<file path="src/rtl/eca_engine.sv">
// Elementary cellular-automaton engine.
// Holds a WIDTH-cell row and applies any 8-bit Wolfram rule, N generations per
// STEP command, driven from a byte-wide command port with a READ response port.
// Optional feature macro: ECA_WRAP_EN (toroidal row); when it is undefined the
// cells beyond both ends of the row read as 0.
module eca_engine #(
  parameter int         WIDTH        = 16,
  parameter logic [7:0] RULE_DEFAULT = 8'd110
) (
  input  logic        clk,
  input  logic        rst_n,
  input  logic        ena,
  input  logic        cmd_valid,
  output logic        cmd_ready,
  input  logic [1:0]  cmd_op,
  input  logic [7:0]  cmd_data,
  output logic        rsp_valid,
  output logic [7:0]  rsp_data,
  output logic        busy,
  output logic [15:0] gen_count
);

  typedef enum logic {
    S_IDLE = 1'b0,
    S_RUN  = 1'b1
  } state_t;

  localparam logic [1:0] OP_LOAD     = 2'b00;
  localparam logic [1:0] OP_SET_RULE = 2'b01;
  localparam logic [1:0] OP_STEP     = 2'b10;
  localparam logic [1:0] OP_READ     = 2'b11;

  state_t            state_q, state_d;
  logic [WIDTH-1:0]  cells_q, cells_d;
  logic [7:0]        rule_q, rule_d;
  logic [7:0]        rem_q, rem_d;
  logic [15:0]       gen_q, gen_d;
  logic              rsp_valid_q, rsp_valid_d;
  logic [7:0]        rsp_data_q, rsp_data_d;

  logic [WIDTH-1:0]  next_row;
  logic [WIDTH+1:0]  ext;
  logic              bnd_l, bnd_r;
  logic [7:0]        rd_byte;
  logic              accept;

  // Ready is forced low while reset is asserted, even though state already reads IDLE.
  assign cmd_ready = ena & rst_n & (state_q == S_IDLE);
  assign accept    = cmd_valid & cmd_ready;

`ifdef ECA_WRAP_EN
  assign bnd_l = cells_q[0];
  assign bnd_r = cells_q[WIDTH-1];
`else
  assign bnd_l = 1'b0;
  assign bnd_r = 1'b0;
`endif

  // Row padded with its boundary neighbours: ext[i+2]=left, ext[i+1]=self, ext[i]=right.
  assign ext = {bnd_l, cells_q, bnd_r};

  // One generation of the whole row, looked up in the current rule byte.
  always_comb begin
    next_row = '0;
    for (int i = 0; i < WIDTH; i++) begin
      next_row[i] = rule_q[{ext[i+2], ext[i+1], ext[i]}];
    end
  end

  // Byte selected by a READ index; indices past the row return zero.
  always_comb begin
    rd_byte = 8'h00;
    for (int j = 0; j < WIDTH / 8; j++) begin
      if (cmd_data == 8'(j)) begin
        rd_byte = cells_q[8*j +: 8];
      end
    end
  end

  // Next-state logic: command decode in IDLE, generation stepping in RUN.
  always_comb begin
    state_d     = state_q;
    cells_d     = cells_q;
    rule_d      = rule_q;
    rem_d       = rem_q;
    gen_d       = gen_q;
    rsp_data_d  = rsp_data_q;
    rsp_valid_d = 1'b0;
    if (ena) begin
      case (state_q)
        S_IDLE: begin
          if (accept) begin
            case (cmd_op)
              OP_LOAD: begin
                cells_d = {cells_q[WIDTH-9:0], cmd_data};
                gen_d   = 16'd0;
              end
              OP_SET_RULE: rule_d = cmd_data;
              OP_STEP: begin
                if (cmd_data != 8'd0) begin
                  rem_d   = cmd_data;
                  state_d = S_RUN;
                end
              end
              OP_READ: begin
                rsp_valid_d = 1'b1;
                rsp_data_d  = rd_byte;
              end
              default: ;
            endcase
          end
        end
        S_RUN: begin
          cells_d = next_row;
          gen_d   = (gen_q == 16'hFFFF) ? gen_q : gen_q + 16'd1;
          rem_d   = rem_q - 8'd1;
          if (rem_q == 8'd1) begin
            state_d = S_IDLE;
          end
        end
        default: state_d = S_IDLE;
      endcase
    end
  end

  // State registers; reset discards any partial run.
  always_ff @(posedge clk or negedge rst_n) begin
    if (!rst_n) begin
      state_q     <= S_IDLE;
      cells_q     <= {{(WIDTH-1){1'b0}}, 1'b1};
      rule_q      <= RULE_DEFAULT;
      rem_q       <= 8'd0;
      gen_q       <= 16'd0;
      rsp_valid_q <= 1'b0;
      rsp_data_q  <= 8'h00;
    end else begin
      state_q     <= state_d;
      cells_q     <= cells_d;
      rule_q      <= rule_d;
      rem_q       <= rem_d;
      gen_q       <= gen_d;
      rsp_valid_q <= rsp_valid_d;
      rsp_data_q  <= rsp_data_d;
    end
  end

  assign busy      = (state_q == S_RUN);
  assign gen_count = gen_q;
  assign rsp_valid = rsp_valid_q;
  assign rsp_data  = rsp_data_q;

endmodule

</file>
<file path="config.mk">
export PLATFORM = asap7
export DESIGN_NAME = eca_engine
export DESIGN_NICKNAME = d
export VERILOG_FILES = /design/src/rtl/eca_engine.sv
export SDC_FILE = /design/constraint.sdc
export NUM_CORES = 1
export LEC_CHECK = 0
export ABC_AREA = 1
export BUFFER_PORTS_ARGS = -buffer_cell BUFx2_ASAP7_75t_R
export CAP_MARGIN = 40
export CORE_AREA = 1 1 17.2 17.4
export CORNER = BC
export CTS_CLUSTER_DIAMETER = 40
export DETAILED_ROUTE_END_ITERATION = 10
export DIE_AREA = 0 0 18.2 18.4
export GPL_TIMING_DRIVEN = 0
export HOLD_SLACK_MARGIN = 12.0
export PLACE_DENSITY = 0.47
export SLEW_MARGIN = 20
export SYNTH_ARGS = -nofsm -noshare
export SYNTH_HDL_FRONTEND = slang
export SYNTH_SLANG_ARGS = --single-unit
</file>
<file path="constraint.sdc">
# times in ps, capacitances in fF
create_clock -name clk -period 240 [get_ports clk]
set_input_delay 60 -clock clk [delete_from_list [all_inputs] [get_ports clk]]
set_output_delay 60 -clock clk [all_outputs]
set_load 10 [all_outputs]
</file>
Yosys cells after proc, flatten, opt, wreduce, memory -nomap -nowiden
Cells that the tools add are included.
{ "word_totals": {"regBits": 58, "latchBits": 0, "ram_bits": 0, "romBits": 0, "inputBits": 14, "out_inout_bits": 27, "elab_cells": 102, "memories": 0} }
{ "classes": {"addsub": 2, "multipliers": 0, "div": 0, "order_cmp": 16, "n_eq_ne": 11, "n_shift": 0, "mux": 54, "bitwise": 4, "reduce_logical": 8} }
{ "op_table": {"columns": ["operator", "n"], "rows": [
  ["$mux W16", 5],
  ["$pmux W16 S2", 2],
  ["$lt A3 B4 Y1 const B", 15],
  ["$bmux W1 S3", 14],
  ["$mux W8", 5],
  ["$mux W1", 24],
  ["$add A16 B1 Y16 const B", 1],
  ["$eq A16 B16 Y1 const B", 1],
  ["$eq A8 B1 Y1 const B", 2],
  ["$pmux W8 S2", 1],
  ["$reduce_and A4 Y1", 4],
  ["$logic_not A8 Y1", 1],
  ["$reduce_bool A8 Y1", 1],
  ["$sub A8 B1 Y8 const B", 1],
  ["$ne A2 B1 Y1 const B", 3],
  ["$bmux W1 S2", 2],
  ["$eq A2 B2 Y1 const B", 2],
  ["$lt A2 B4 Y1 const B", 1],
  ["$ne A2 B2 Y1 const B", 2],
  ["$and A1 B1 Y1", 3],
  ["$reduce_and A3 Y1", 1],
  ["$eq A2 B1 Y1 const B", 1],
  ["$logic_not A2 Y1", 1],
  ["$pmux W1 S2", 1],
  ["$not A1 Y1", 1]
]} }

Logic depth before layout (Yosys ltp)
Gate-level depths: netlist of run 1.
{ "depth": {"word_depth": 6, "mapped_depth": 9, "mapped_depth_nobuf": 8} }

Least setup slack after synthesis of run 1
Ideal clock, no wire load.
{ "synth_timing": {"path_type": "input port to flip-flop", "startpoint": "in rst_n", "endpoint": "reg rem_q[4]", "setup_ps": 15.5, "arrival_ps": 207.0, "required_time_ps": 224.5, "path_slack_ps": 17.6, "path_stages": 6, "path_buffers": 1, "cell_sequence": "AND3x1 > AOI21x1 > AOI21x1 > BUFx3 > OAI21x1 > OAI21x1"} }
{ "synth_between": {"elab_chain_cells": 5} }
{ "synth_lines": {"columns": ["element", "line_no", "rtl"], "rows": [
  ["start, declared", "11", "input logic rst_n,"],
  ["$and A1 B1 Y1 (2 in series)", "48", "assign cmd_ready = ena & rst_n & (state_q == S_IDLE);"],
  ["$and A1 B1 Y1", "49", "assign accept = cmd_valid & cmd_ready;"],
  ["$ne A2 B2 Y1 (no line)", null, null],
  ["$reduce_and A4 Y1 (no line)", null, null],
  ["end signal, assigned", "140", "rem_q <= rem_d;"],
  ["end, declared", "36", "logic [7:0] rem_q, rem_d;"]
]} }
Every way passes these cells.
A chain may end at the register's enable or synchronous reset.

Worst setup path after layout of run 1
{ "layout_timing": {"startpoint": "reg state_q (netlist: busy)", "endpoint": "out busy"} }
{ "layout_rtl": {"columns": ["element", "line_no", "rtl"], "rows": [
  ["start, declared", "33", "state_t state_q, state_d;"],
  ["start signal, assigned", "137", "state_q <= state_d;"],
  ["end, declared", "19", "output logic busy,"]
]} }
No word-level cell between the ends.

==> summary.txt, run 1 <==
Outcome = finished clean
Post-layout min period = 232 ps
Starting Density = 29.6%
Yosys reg bits = 58
Critical Path RT = 180 ps
Clk buf depth = 2
CP max FO = 19
Number of port buffers = 40
Vias per Instance = 6.48
Main flop type after synthesis = DFFASRHQNx1
CTS buffer count = 9
Inserted Diodes = 0
Overall routed net length = 1.87 mm
Area Overhead vs Synth = 15.7%
CTS tree = built
Post-Syn Instances = 651
Final hold viol count = 0
Via Count = 5770
Mapped Area = 77.5 um^2
Setup ws final = 7.71 ps
Later-pin clock latency in the skew report = 48 ps
Sequential share of the synthesized area = 28.4%
Final ANT Viol Nets = 0
Final global-route overflow total = 0
Final worst path period share = 96.8%
First-pass DRT Iterations = 3
Top-area cell type share of the netlist area = 28.4%
Num Clock Sinks = 58
Clock Tree Root = BUFx4
GRT M2 Usage = 17.3%
# nets final = 779
P_leak = 0.0456 uW
M3 Use GR = 13.5%
Pre-CTS setup slack = -21.7 ps
Hold WC Path Type = in -> async
Pwr/cell area = 36600 mW/mm^2
Global route hottest layer = M2
Total power = 3280 uW
Area leader, netlist = DFFASRHQNx1
Pin count of the biggest net entering global routing = 31
Number of global-route vias before repair = 5460
Drt initial violations = 59
Htree depth = 3
Count leader, synth = NAND2x1
Layout cell share with drive strength beyond 1 = 25.5%
Crit. End Element = primary output
Fin Hold WS = 22.4 ps
Routability cong. = 0.563
Die area = 335 um^2
Clk pin slew, worst setup/hold paths = 18 ps
HPWL Detailed = 1.44 mm
Clock Skew = 3.46 ps
Worst-margin pin slew = 89.5 ps
Synth cell count leaders = NAND2x1, NOR2x1, AOI21x1, INVx1, OAI21x1
Synth area leaders = DFFASRHQNx1, NAND2x1, AOI21x1
YS warnings = 1
Remaining DRCs = 0
Slowest stage cell, crit path = DFFASRHQNx1
Max cap viols = 0
Critical Path Source Type = flip-flop
Ys async rst share = 100%
Peak supply drop = 9.88 mV
Max-slew violation count = 0
Routing usage on M4 = 1.72%
Max stage delay on crit path = 41 ps
Cell Chain, Critical Path = BUFx3 > INVx2 > BUFx6f > BUFx4f
WL per Instance = 2.11 um
Critical path class = reg -> out
Die Wd = 18.2 um
First-pass GRT wire length = 2.93 mm
Final core occ = 34.3%
I/O pins = 41
Core Rows = 60
Slew margin rel. = 72.0%
Syn avg cell area = 0.119 um^2
Distinct cells, synth = 26
Die Y = 18.4 um
Worst Path Arrival = 172 ps
Top achievable clock speed = 4310 MHz
Core ar. = 262 um^2
Final setup viols = 0
All-Layer GR Usage = 6.92%
==> sequential cells by signal, indices dropped and copies added, names as in the netlist <==
signal / flops
busy: 1
rule_q: 8
rsp_data: 8
gen_count: 16
cells_q: 16
rsp_valid: 1
rem_q: 8
==> what timing repair did <==
action | 4_1_cts | 5_1_grt
endpoints found under the setup margin | 1 | 10
gates resized for setup | 4 | 4
hold endpoints to repair | 1 | 1
setup buffers | 0 | 4
hold buffers | 1 | 1
pin swaps | 0 | 3
==> worst max-delay path, delay by kind of cell (launching register included) <==
| family | cells | cell delay [ps] |
|---|---|---|
| buffers and inverters | 4 | 79 |
| DFF | 1 | 41 |
==> cell usage in the layout, fill, tap and decap left out, types with 2 or more instances in the layout <==
cell type    netlist  layout
INVx3              0       2
BUFx16f            0       2
AND2x2            21      21
OAI21x1           61      61
INVx2              3       3
NAND3x1           10      10
NAND2x2            3       3
DFFASRHQNx1       58      58
INVx5              0       2
BUFx12             0       3
OA21x2            49      49
NOR2x1            79      79
BUFx3              5       9
NOR2x2             7       7
TIEHIx1            1      58
AND3x1             8       7
INVx1             67      67
BUFx2             35      72
AOI21x1           74      74
AO21x1            44      44
XOR2x2             8       8
BUFx4f             0       2
BUFx4              0       9
AOI211x1           2       2
NAND2x1          109     109
==> per-stage QoR <==
step	std cells	area, um^2	setup TNS, ps
after floorplan	708	80.0	0
after global placement	868	86.4	-4401
after detailed placement	870	87.0	-745
after CTS	886	89.1	0
after global routing	890	89.6	-1.03
final	890	89.6	0
==> area by class of cell <==
cell class / instances / area [um^2]
Tap cell: 120 / 3.50
Timing Repair Buffer: 47 / 4.07
Sequential cell: 58 / 22.0
Clock buffer: 12 / 1.62
Fill cell: 1343 / 172
Inverter: 70 / 3.11
Multi-Input combinational cell: 482 / 49.5
Clock inverter: 4 / 0.350
Tie cell: 58 / 2.54
Buffer: 39 / 2.99
==> metal layers <==
| metal | wire (um) | vias up |
|---|---|---|
| M6 | 0 | 0 |
| M1 | - | 2273 |
| M4 | 106 | 29 |
| M2 | 837 | 3242 |
| M3 | 901 | 226 |
| M7 | 0 | - |
| M5 | 29 | 0 |
==> worst paths after layout <==
| check | start | to | slack, ps | cells past startpoint |
|---|---|---|---|---|
| setup / recovery | busy$_DFFE_PN0P_ | busy | 8 | 4 |
| hold / removal | rst_n | cells_q[10]$_DFFE_PN0P_ | 22 | 2 |
| min in group clk | cmd_data[2] | rule_q[2]$_DFFE_PN1P_ | 27 | 2 |
| hold reg to reg | rem_q[5]$_DFFE_PN0P_ | rem_q[5]$_DFFE_PN0P_ | 41 | 1 |
| max in group asynchronous | rst_n | cells_q[0]$_DFFE_PN1P_ | 174 | 2 |
| setup reg to reg | gen_count[1]$_DFFE_PN0P_ | gen_count[5]$_DFFE_PN0P_ | 10 | 8 |
==> power breakdown <==
part | leakage, uW | switching (uW) | internal, uW
clock network | 0.00163 | 159 | 184
registers | 0.00655 | 108 | 528
logic | 0.0374 | 1460 | 849
==> logic make-up (layout without fill, tap and decap cells) <==
group	after synthesis	count (layout)	synth area share, %
buffers and inverters	110	172	7.87
other	1	58	0.0565
DFF	58	58	28.4
xor gates and xnor gates	9	9	1.86
AOI/OAI and AO/OA	232	232	32.6
and+or+nand+nor	241	241	29.3
(Power assumes the default switching activity.)
==> inputs of run 2 (changes only) <==
Settings changed: ABC_AREA 1 to unset, CORE_AREA 1 1 17.2 17.4 to 1 1 15.7 15.9, DIE_AREA 0 0 18.2 18.4 to 0 0 16.7 16.9.
==> run 2 against run 1 <==
Against the previous run: first-iteration DRC count grew to 3.5 times the previous value; power is 0.61% lower; final cell count is 17% lower.
==> summary.txt, run 2 <==
Buf/Inv on CP = 3
Cell Chain, Critical Path = OR3x2 > OR5x1 > BUFx6f > OA211x2 > BUFx6f > OA211x2 > INVx2
Top achievable clock speed = 4270 MHz
Critical Path RT = 275 ps
Top delay family on crit path = simple AND/OR/NAND/NOR gates
Drt initial violations = 208
Peak supply drop = 7.90 mV
Slowest stage cell, crit path = DFFASRHQNx1
I/O pins = 41
Post-Syn Instances = 504
CTS tree = built
Number of global-route vias before repair = 4766
Slew margin rel. = 83.9%
Max stage delay on crit path = 51 ps
Final global-route overflow total = 0
Worst-margin pin slew = 51.4 ps
Post-layout min period = 234 ps
Yosys reg bits = 58
First-pass DRT Iterations = 4
Ys async rst share = 100%
Fillers = 1074
Syn avg cell area = 0.126 um^2
Most common cell after layout, fill and taps aside = BUFx2
Setup_tns = 0 ps
Die area = 282 um^2
Area leader, netlist = DFFASRHQNx1
Core Rows = 54
RSZ-0062 raised after global routing = false
Max cap viols = 0
Fin Hold WS = 15.1 ps
Clock Tree Root = BUFx4
Vias per Instance = 7.32
Pwr/cell area = 42800 mW/mm^2
Max-slew violation count = 0
Mapped Area = 63.4 um^2
Synth area leaders = DFFASRHQNx1, OA211x2, AO21x1
Top-area cell type share of the netlist area = 34.7%
Final ANT Viol Nets = 0
Switching power = 1500 uW
Main flop type after synthesis = DFFASRHQNx1
Fin cells = 743
Sequential share of the synthesized area = 34.7%
Pin count of the biggest net entering global routing = 32
Clk pin slew, worst setup/hold paths = 16 ps
Layout cell share with drive strength beyond 1 = 37.6%
Critical Path Source Type = flip-flop
Total power = 3260 uW
Number of port buffers = 40
Setup ws final = 5.87 ps
Final setup viols = 0
Most frequent cells in the layout = BUFx2, OA211x2, DFFASRHQNx1, TIEHIx1, INVx1
Internal Power = 1760 uW
Clk buf depth = 2
All-Layer GR Usage = 7.51%
First-pass GRT wire length = 2.65 mm
YS warnings = 1
Overall routed net length = 1.73 mm
CTS buffer count = 9
Remaining DRCs = 0
Later-pin clock latency in the skew report = 48 ps
Distinct cells, synth = 35
Count leader, synth = OA211x2
Htree depth = 3
Critical path class = reg -> reg
WL per Instance = 2.33 um
Outcome = finished clean
Final hold viol count = 0
CP max FO = 7
Worst Path Arrival = 269 ps
Switching Share = 46.0%
Clock Skew = 3.64 ps
Clock share of power = 10.1%
Starting Density = 29.7%
Area Overhead vs Synth = 20.3%
Placed cell count = 711
P_leak = 0.0392 uW
Final worst path period share = 97.6%
HPWL Detailed = 1.25 mm
Core ar. = 213 um^2
Comb power frac = 66.5%
Reg power frac = 23.4%
Num Clock Sinks = 58
Die Y = 16.9 um
Synth cell count leaders = OA211x2, DFFASRHQNx1, INVx1, AO21x1, NAND2x1
Routability cong. = 0.558
# nets final = 644
Pre-CTS setup slack = -50.2 ps
Inserted Diodes = 0
CTS Hold Bufs = 0
Crit. End Element = flip-flop
Die Wd = 16.7 um
Hold WC Path Type = in -> async
Via Count = 5439
[run 2: logic make-up (layout without fill, tap and decap cells)]
group / Yosys count / count (layout) / share of synthesized area, %
AND/OR/NAND/NOR: 145 / 145 / 21.1
buffers and inverters: 102 / 176 / 9.49
other: 1 / 58 / 0.0689
AO/OA/AOI/OAI: 198 / 198 / 34.7
flip-flops: 58 / 58 / 34.7
[run 2: per-stage QoR]
| stage | area [um^2] | utilization (%) |
|---|---|---|
| finish | 76.3 | 35.8 |
| global route | 76.3 | 35.8 |
| CTS | 75.0 | 35.2 |
| detailed placement | 72.6 | 34.0 |
| global placement | 72.0 | 33.7 |
| floorplan | 65.9 | - |
[run 2: path summary, 6_finish.rpt]
kind                                     startpoint                       end  slack, ps  cells past startpoint
hold reg to reg             rsp_data[4]$_DFFE_PN0P_   rsp_data[4]$_DFFE_PN0P_         40                      1
max in group asynchronous                     rst_n     rule_q[3]$_DFFE_PN1P_        158                      2
min in group clk                        cmd_data[7]     rule_q[7]$_DFFE_PN0P_         28                      2
setup reg to reg           gen_count[0]$_DFFE_PN0P_  gen_count[4]$_DFFE_PN0P_          6                      7
setup / recovery           gen_count[0]$_DFFE_PN0P_  gen_count[4]$_DFFE_PN0P_          6                      7
hold / removal                                rst_n  gen_count[8]$_DFFE_PN0P_         15                      1
[run 2: cell type report]
class | instances | area, um^2 | area share (%)
Multi-Input combinational cell | 343 | 35.6 | 46.6
Tap cell | 108 | 3.15 | 4.13
Buffer | 41 | 3.35 | 4.39
Tie cell | 58 | 2.54 | 3.32
Clock inverter | 3 | 0.233 | 0.306
Inverter | 60 | 2.70 | 3.53
Clock buffer | 13 | 1.68 | 2.20
Sequential cell | 58 | 22.0 | 28.8
Timing Repair Buffer | 59 | 5.10 | 6.69
[run 2: power groups by stage]
stage	registers [uW]	logic, uW	clock network, uW
CTS	767	2130	336
detailed placement	780	2100	0
finish	765	2170	328
global route	779	2250	347
floorplan	758	1810	0
global placement	779	2090	0
[run 2: per-layer routing]
metal | up-vias | part of all wire, % | routed length [um] | track usage (%)
M2 | 3047 | 42 | 727 | 18.3
M5 | 0 | 1.7 | 30 | 1.69
M6 | 0 | 0 | 0 | 0
M1 | 2011 | - | - | -
M7 | - | 0 | 0 | 0
M3 | 343 | 48 | 829 | 14.4
M4 | 38 | 8.5 | 147 | 2.13
[run 2: what timing repair did]
action | in CTS | in global routing
pin swaps | 0 | 3
resized for setup | 9 | 5
setup buffers | 3 | 13
gates cloned | 1 | 0
hold endpoints to repair | 0 | 0
setup endpoints to repair | 13 | 28
==> inputs of run 3 (changes only) <==
==> constraint.sdc (replaced) <==
# times in ps, capacitances in fF
create_clock -name clk -period 220 [get_ports clk]
set_input_delay 11 -clock clk [delete_from_list [all_inputs] [get_ports clk]]
set_output_delay 11 -clock clk [all_outputs]
set_load 10 [all_outputs]
==> run 3 against run 2 <==
Against the previous run: wire length grew 4.3%; clock power grew 2%; core utilization grew 1.1 points; via count grew 3.5%; critical path depth grew 4; cell area grew 3.2%; hold slack lost 0.20 ps; clock skew shrank 0.14 ps; register-to-register slack gained 3 ps; die area is the same; final cell count grew 5.1%; sequential cell count is the same; largest power group unchanged.
==> summary.txt, run 3 (synthesis results as in run 2) <==
Final ANT Viol Nets = 0
Worst Path Arrival = 245 ps
HPWL Detailed = 1.26 mm
Inserted Diodes = 0
Htree depth = 3
CP max FO = 28
Drt initial violations = 180
Pin count of the biggest net entering global routing = 29
Most common cell after layout, fill and taps aside = BUFx2
Die Wd = 16.7 um
Final setup viols = 0
Reg2reg start = gen_count[2]$_DFFE_PN0P_
Area of the multi-input gates = 35.6 um^2
Post-layout min period = 213 ps
Clk pin slew, worst setup/hold paths = 15 ps
CTS buffer count = 9
Starting Density = 29.7%
Top achievable clock speed = 4690 MHz
Top delay family on crit path = buffers and inverters
Worst-margin pin slew = 51.3 ps
Number of global-route vias before repair = 5014
Hold path depth = 5
FF-to-FF setup slack = 9 ps
Number of port buffers = 40
Cell Chain, Critical Path = BUFx2 > BUFx2 > BUFx2 > BUFx2 > BUFx16f > AND2x2 > AO21x1 > OA211x2 > BUFx6f > OA211x2 > INVx2
Via Count = 5628
Hold Crit Start = cmd_data[3]
Buf/Inv on CP = 7
All-Layer GR Usage = 7.82%
Peak supply drop = 8.53 mV
Most frequent cells in the layout = BUFx2, OA211x2, DFFASRHQNx1, TIEHIx1, INVx1
Clock Tree Root = BUFx4
Die area = 282 um^2
Area Overhead vs Synth = 24.1%
Max-slew violation count = 0
Critical Path Source Type = input pin
Die Y = 16.9 um
Fin Hold WS = 14.9 ps
Worst path most repeated cell = BUFx2
Fillers = 1099
Max stage delay on crit path = 43 ps
Routability cong. = 0.547
P_leak = 0.0402 uW
First-pass DRT Iterations = 4
Later-pin clock latency in the skew report = 47 ps
Outcome = finished clean
Worst r2r path cells = 7
Core ar. = 213 um^2
Layout cell share with drive strength beyond 1 = 40.9%
Remaining DRCs = 0
Critical Path Stages = 11
Num Clock Sinks = 58
Clk buf depth = 2
Critical Path RT = 252 ps
WL per Instance = 2.31 um
Pwr/cell area = 45500 mW/mm^2
Overall routed net length = 1.81 mm
RSZ-0062 raised after global routing = false
Setup_tns = 0 ps
Clock Skew = 3.50 ps
Core Rows = 54
I/O pins = 41
Final worst path period share = 96.9%
Critical path class = in -> reg
CP startpoint = rst_n
Max cap viols = 0
Final global-route overflow total = 0
Final hold viol count = 0
First-pass GRT wire length = 2.76 mm
Reg area = 22.0 um^2
# nets final = 684
Slowest stage cell, crit path = OA211x2
CTS tree = built
Slew margin rel. = 84.0%
Vias per Instance = 7.21
Hold WC Path Type = in -> reg
Crit. End Element = flip-flop
run 3: worst register-to-register path, stage delays in order (launching register included):
cell,delay [ps]
DFFASRHQNx1,47
OR3x2,29
BUFx3,15
BUFx3,16
OR2x2,23
OR5x1,33
OA211x2,29
INVx2,5
run 3: final cells by class:
class / count / area share [%]
multi-input cells: 343 / 45.2
tie cells: 58 / 3.22
clock inverters: 1 / 0.111
clock buffers: 13 / 2.07
repair buffers: 101 / 10.3
inverters: 60 / 3.41
flip-flops and latches: 58 / 27.9
plain buffers: 39 / 3.80
well taps: 108 / 4.00
run 3: per-stage QoR:
step / std cells / util, % / power [uW] / setup slack (ps) / cell area [um^2]
after floorplan: 561 / - / 2800 / -3.31 / 65.9
after global placement: 709 / 33.7 / 3130 / -75.7 / 72.0
after detailed placement: 711 / 34.0 / 3140 / -27.6 / 72.6
after CTS: 782 / 36.9 / 3590 / -2.63 / 78.8
after global routing: 781 / 36.9 / 3710 / 0.460 / 78.7
final: 781 / 36.9 / 3580 / 6.84 / 78.7
run 3: power breakdown:
group          internal, uW  switching [uW]
Combinational          1100            1320
Sequential              661             164
Clock                   187             149
Total                  1940            1640
run 3: path summary, 6_finish.rpt:
check,end
worst max register to register,gen_count[7]$_DFFE_PN0P_
min in group asynchronous,gen_count[12]$_DFFE_PN0P_
worst min-delay path,cells_q[3]$_DFFE_PN0P_
worst min register to register,rsp_data[1]$_DFFE_PN0P_
worst max-delay path,gen_count[4]$_DFFE_PN0P_
max in group asynchronous,rule_q[5]$_DFFE_PN1P_
run 3: routing by layer:
metal  vias to the layer above  wire (um)  global-route usage [%]  share of wire [%]
M5                           0         31                    1.61                1.7
M6                           0          0                       0                  0
M2                        3230        793                    19.6                 44
M1                        2089          -                       -                  -
M3                         280        856                    15.0                 47
M7                           -          0                       0                  0
M4                          29        126                    1.90                7.0
run 3: repair_timing:
action	CTS	global route
hold endpoints to repair	83	0
setup endpoints to repair	18	32
hold buffers	41	0
cloned	1	0
pin swaps	4	4
setup buffers	15	2
gates resized for setup	2	4
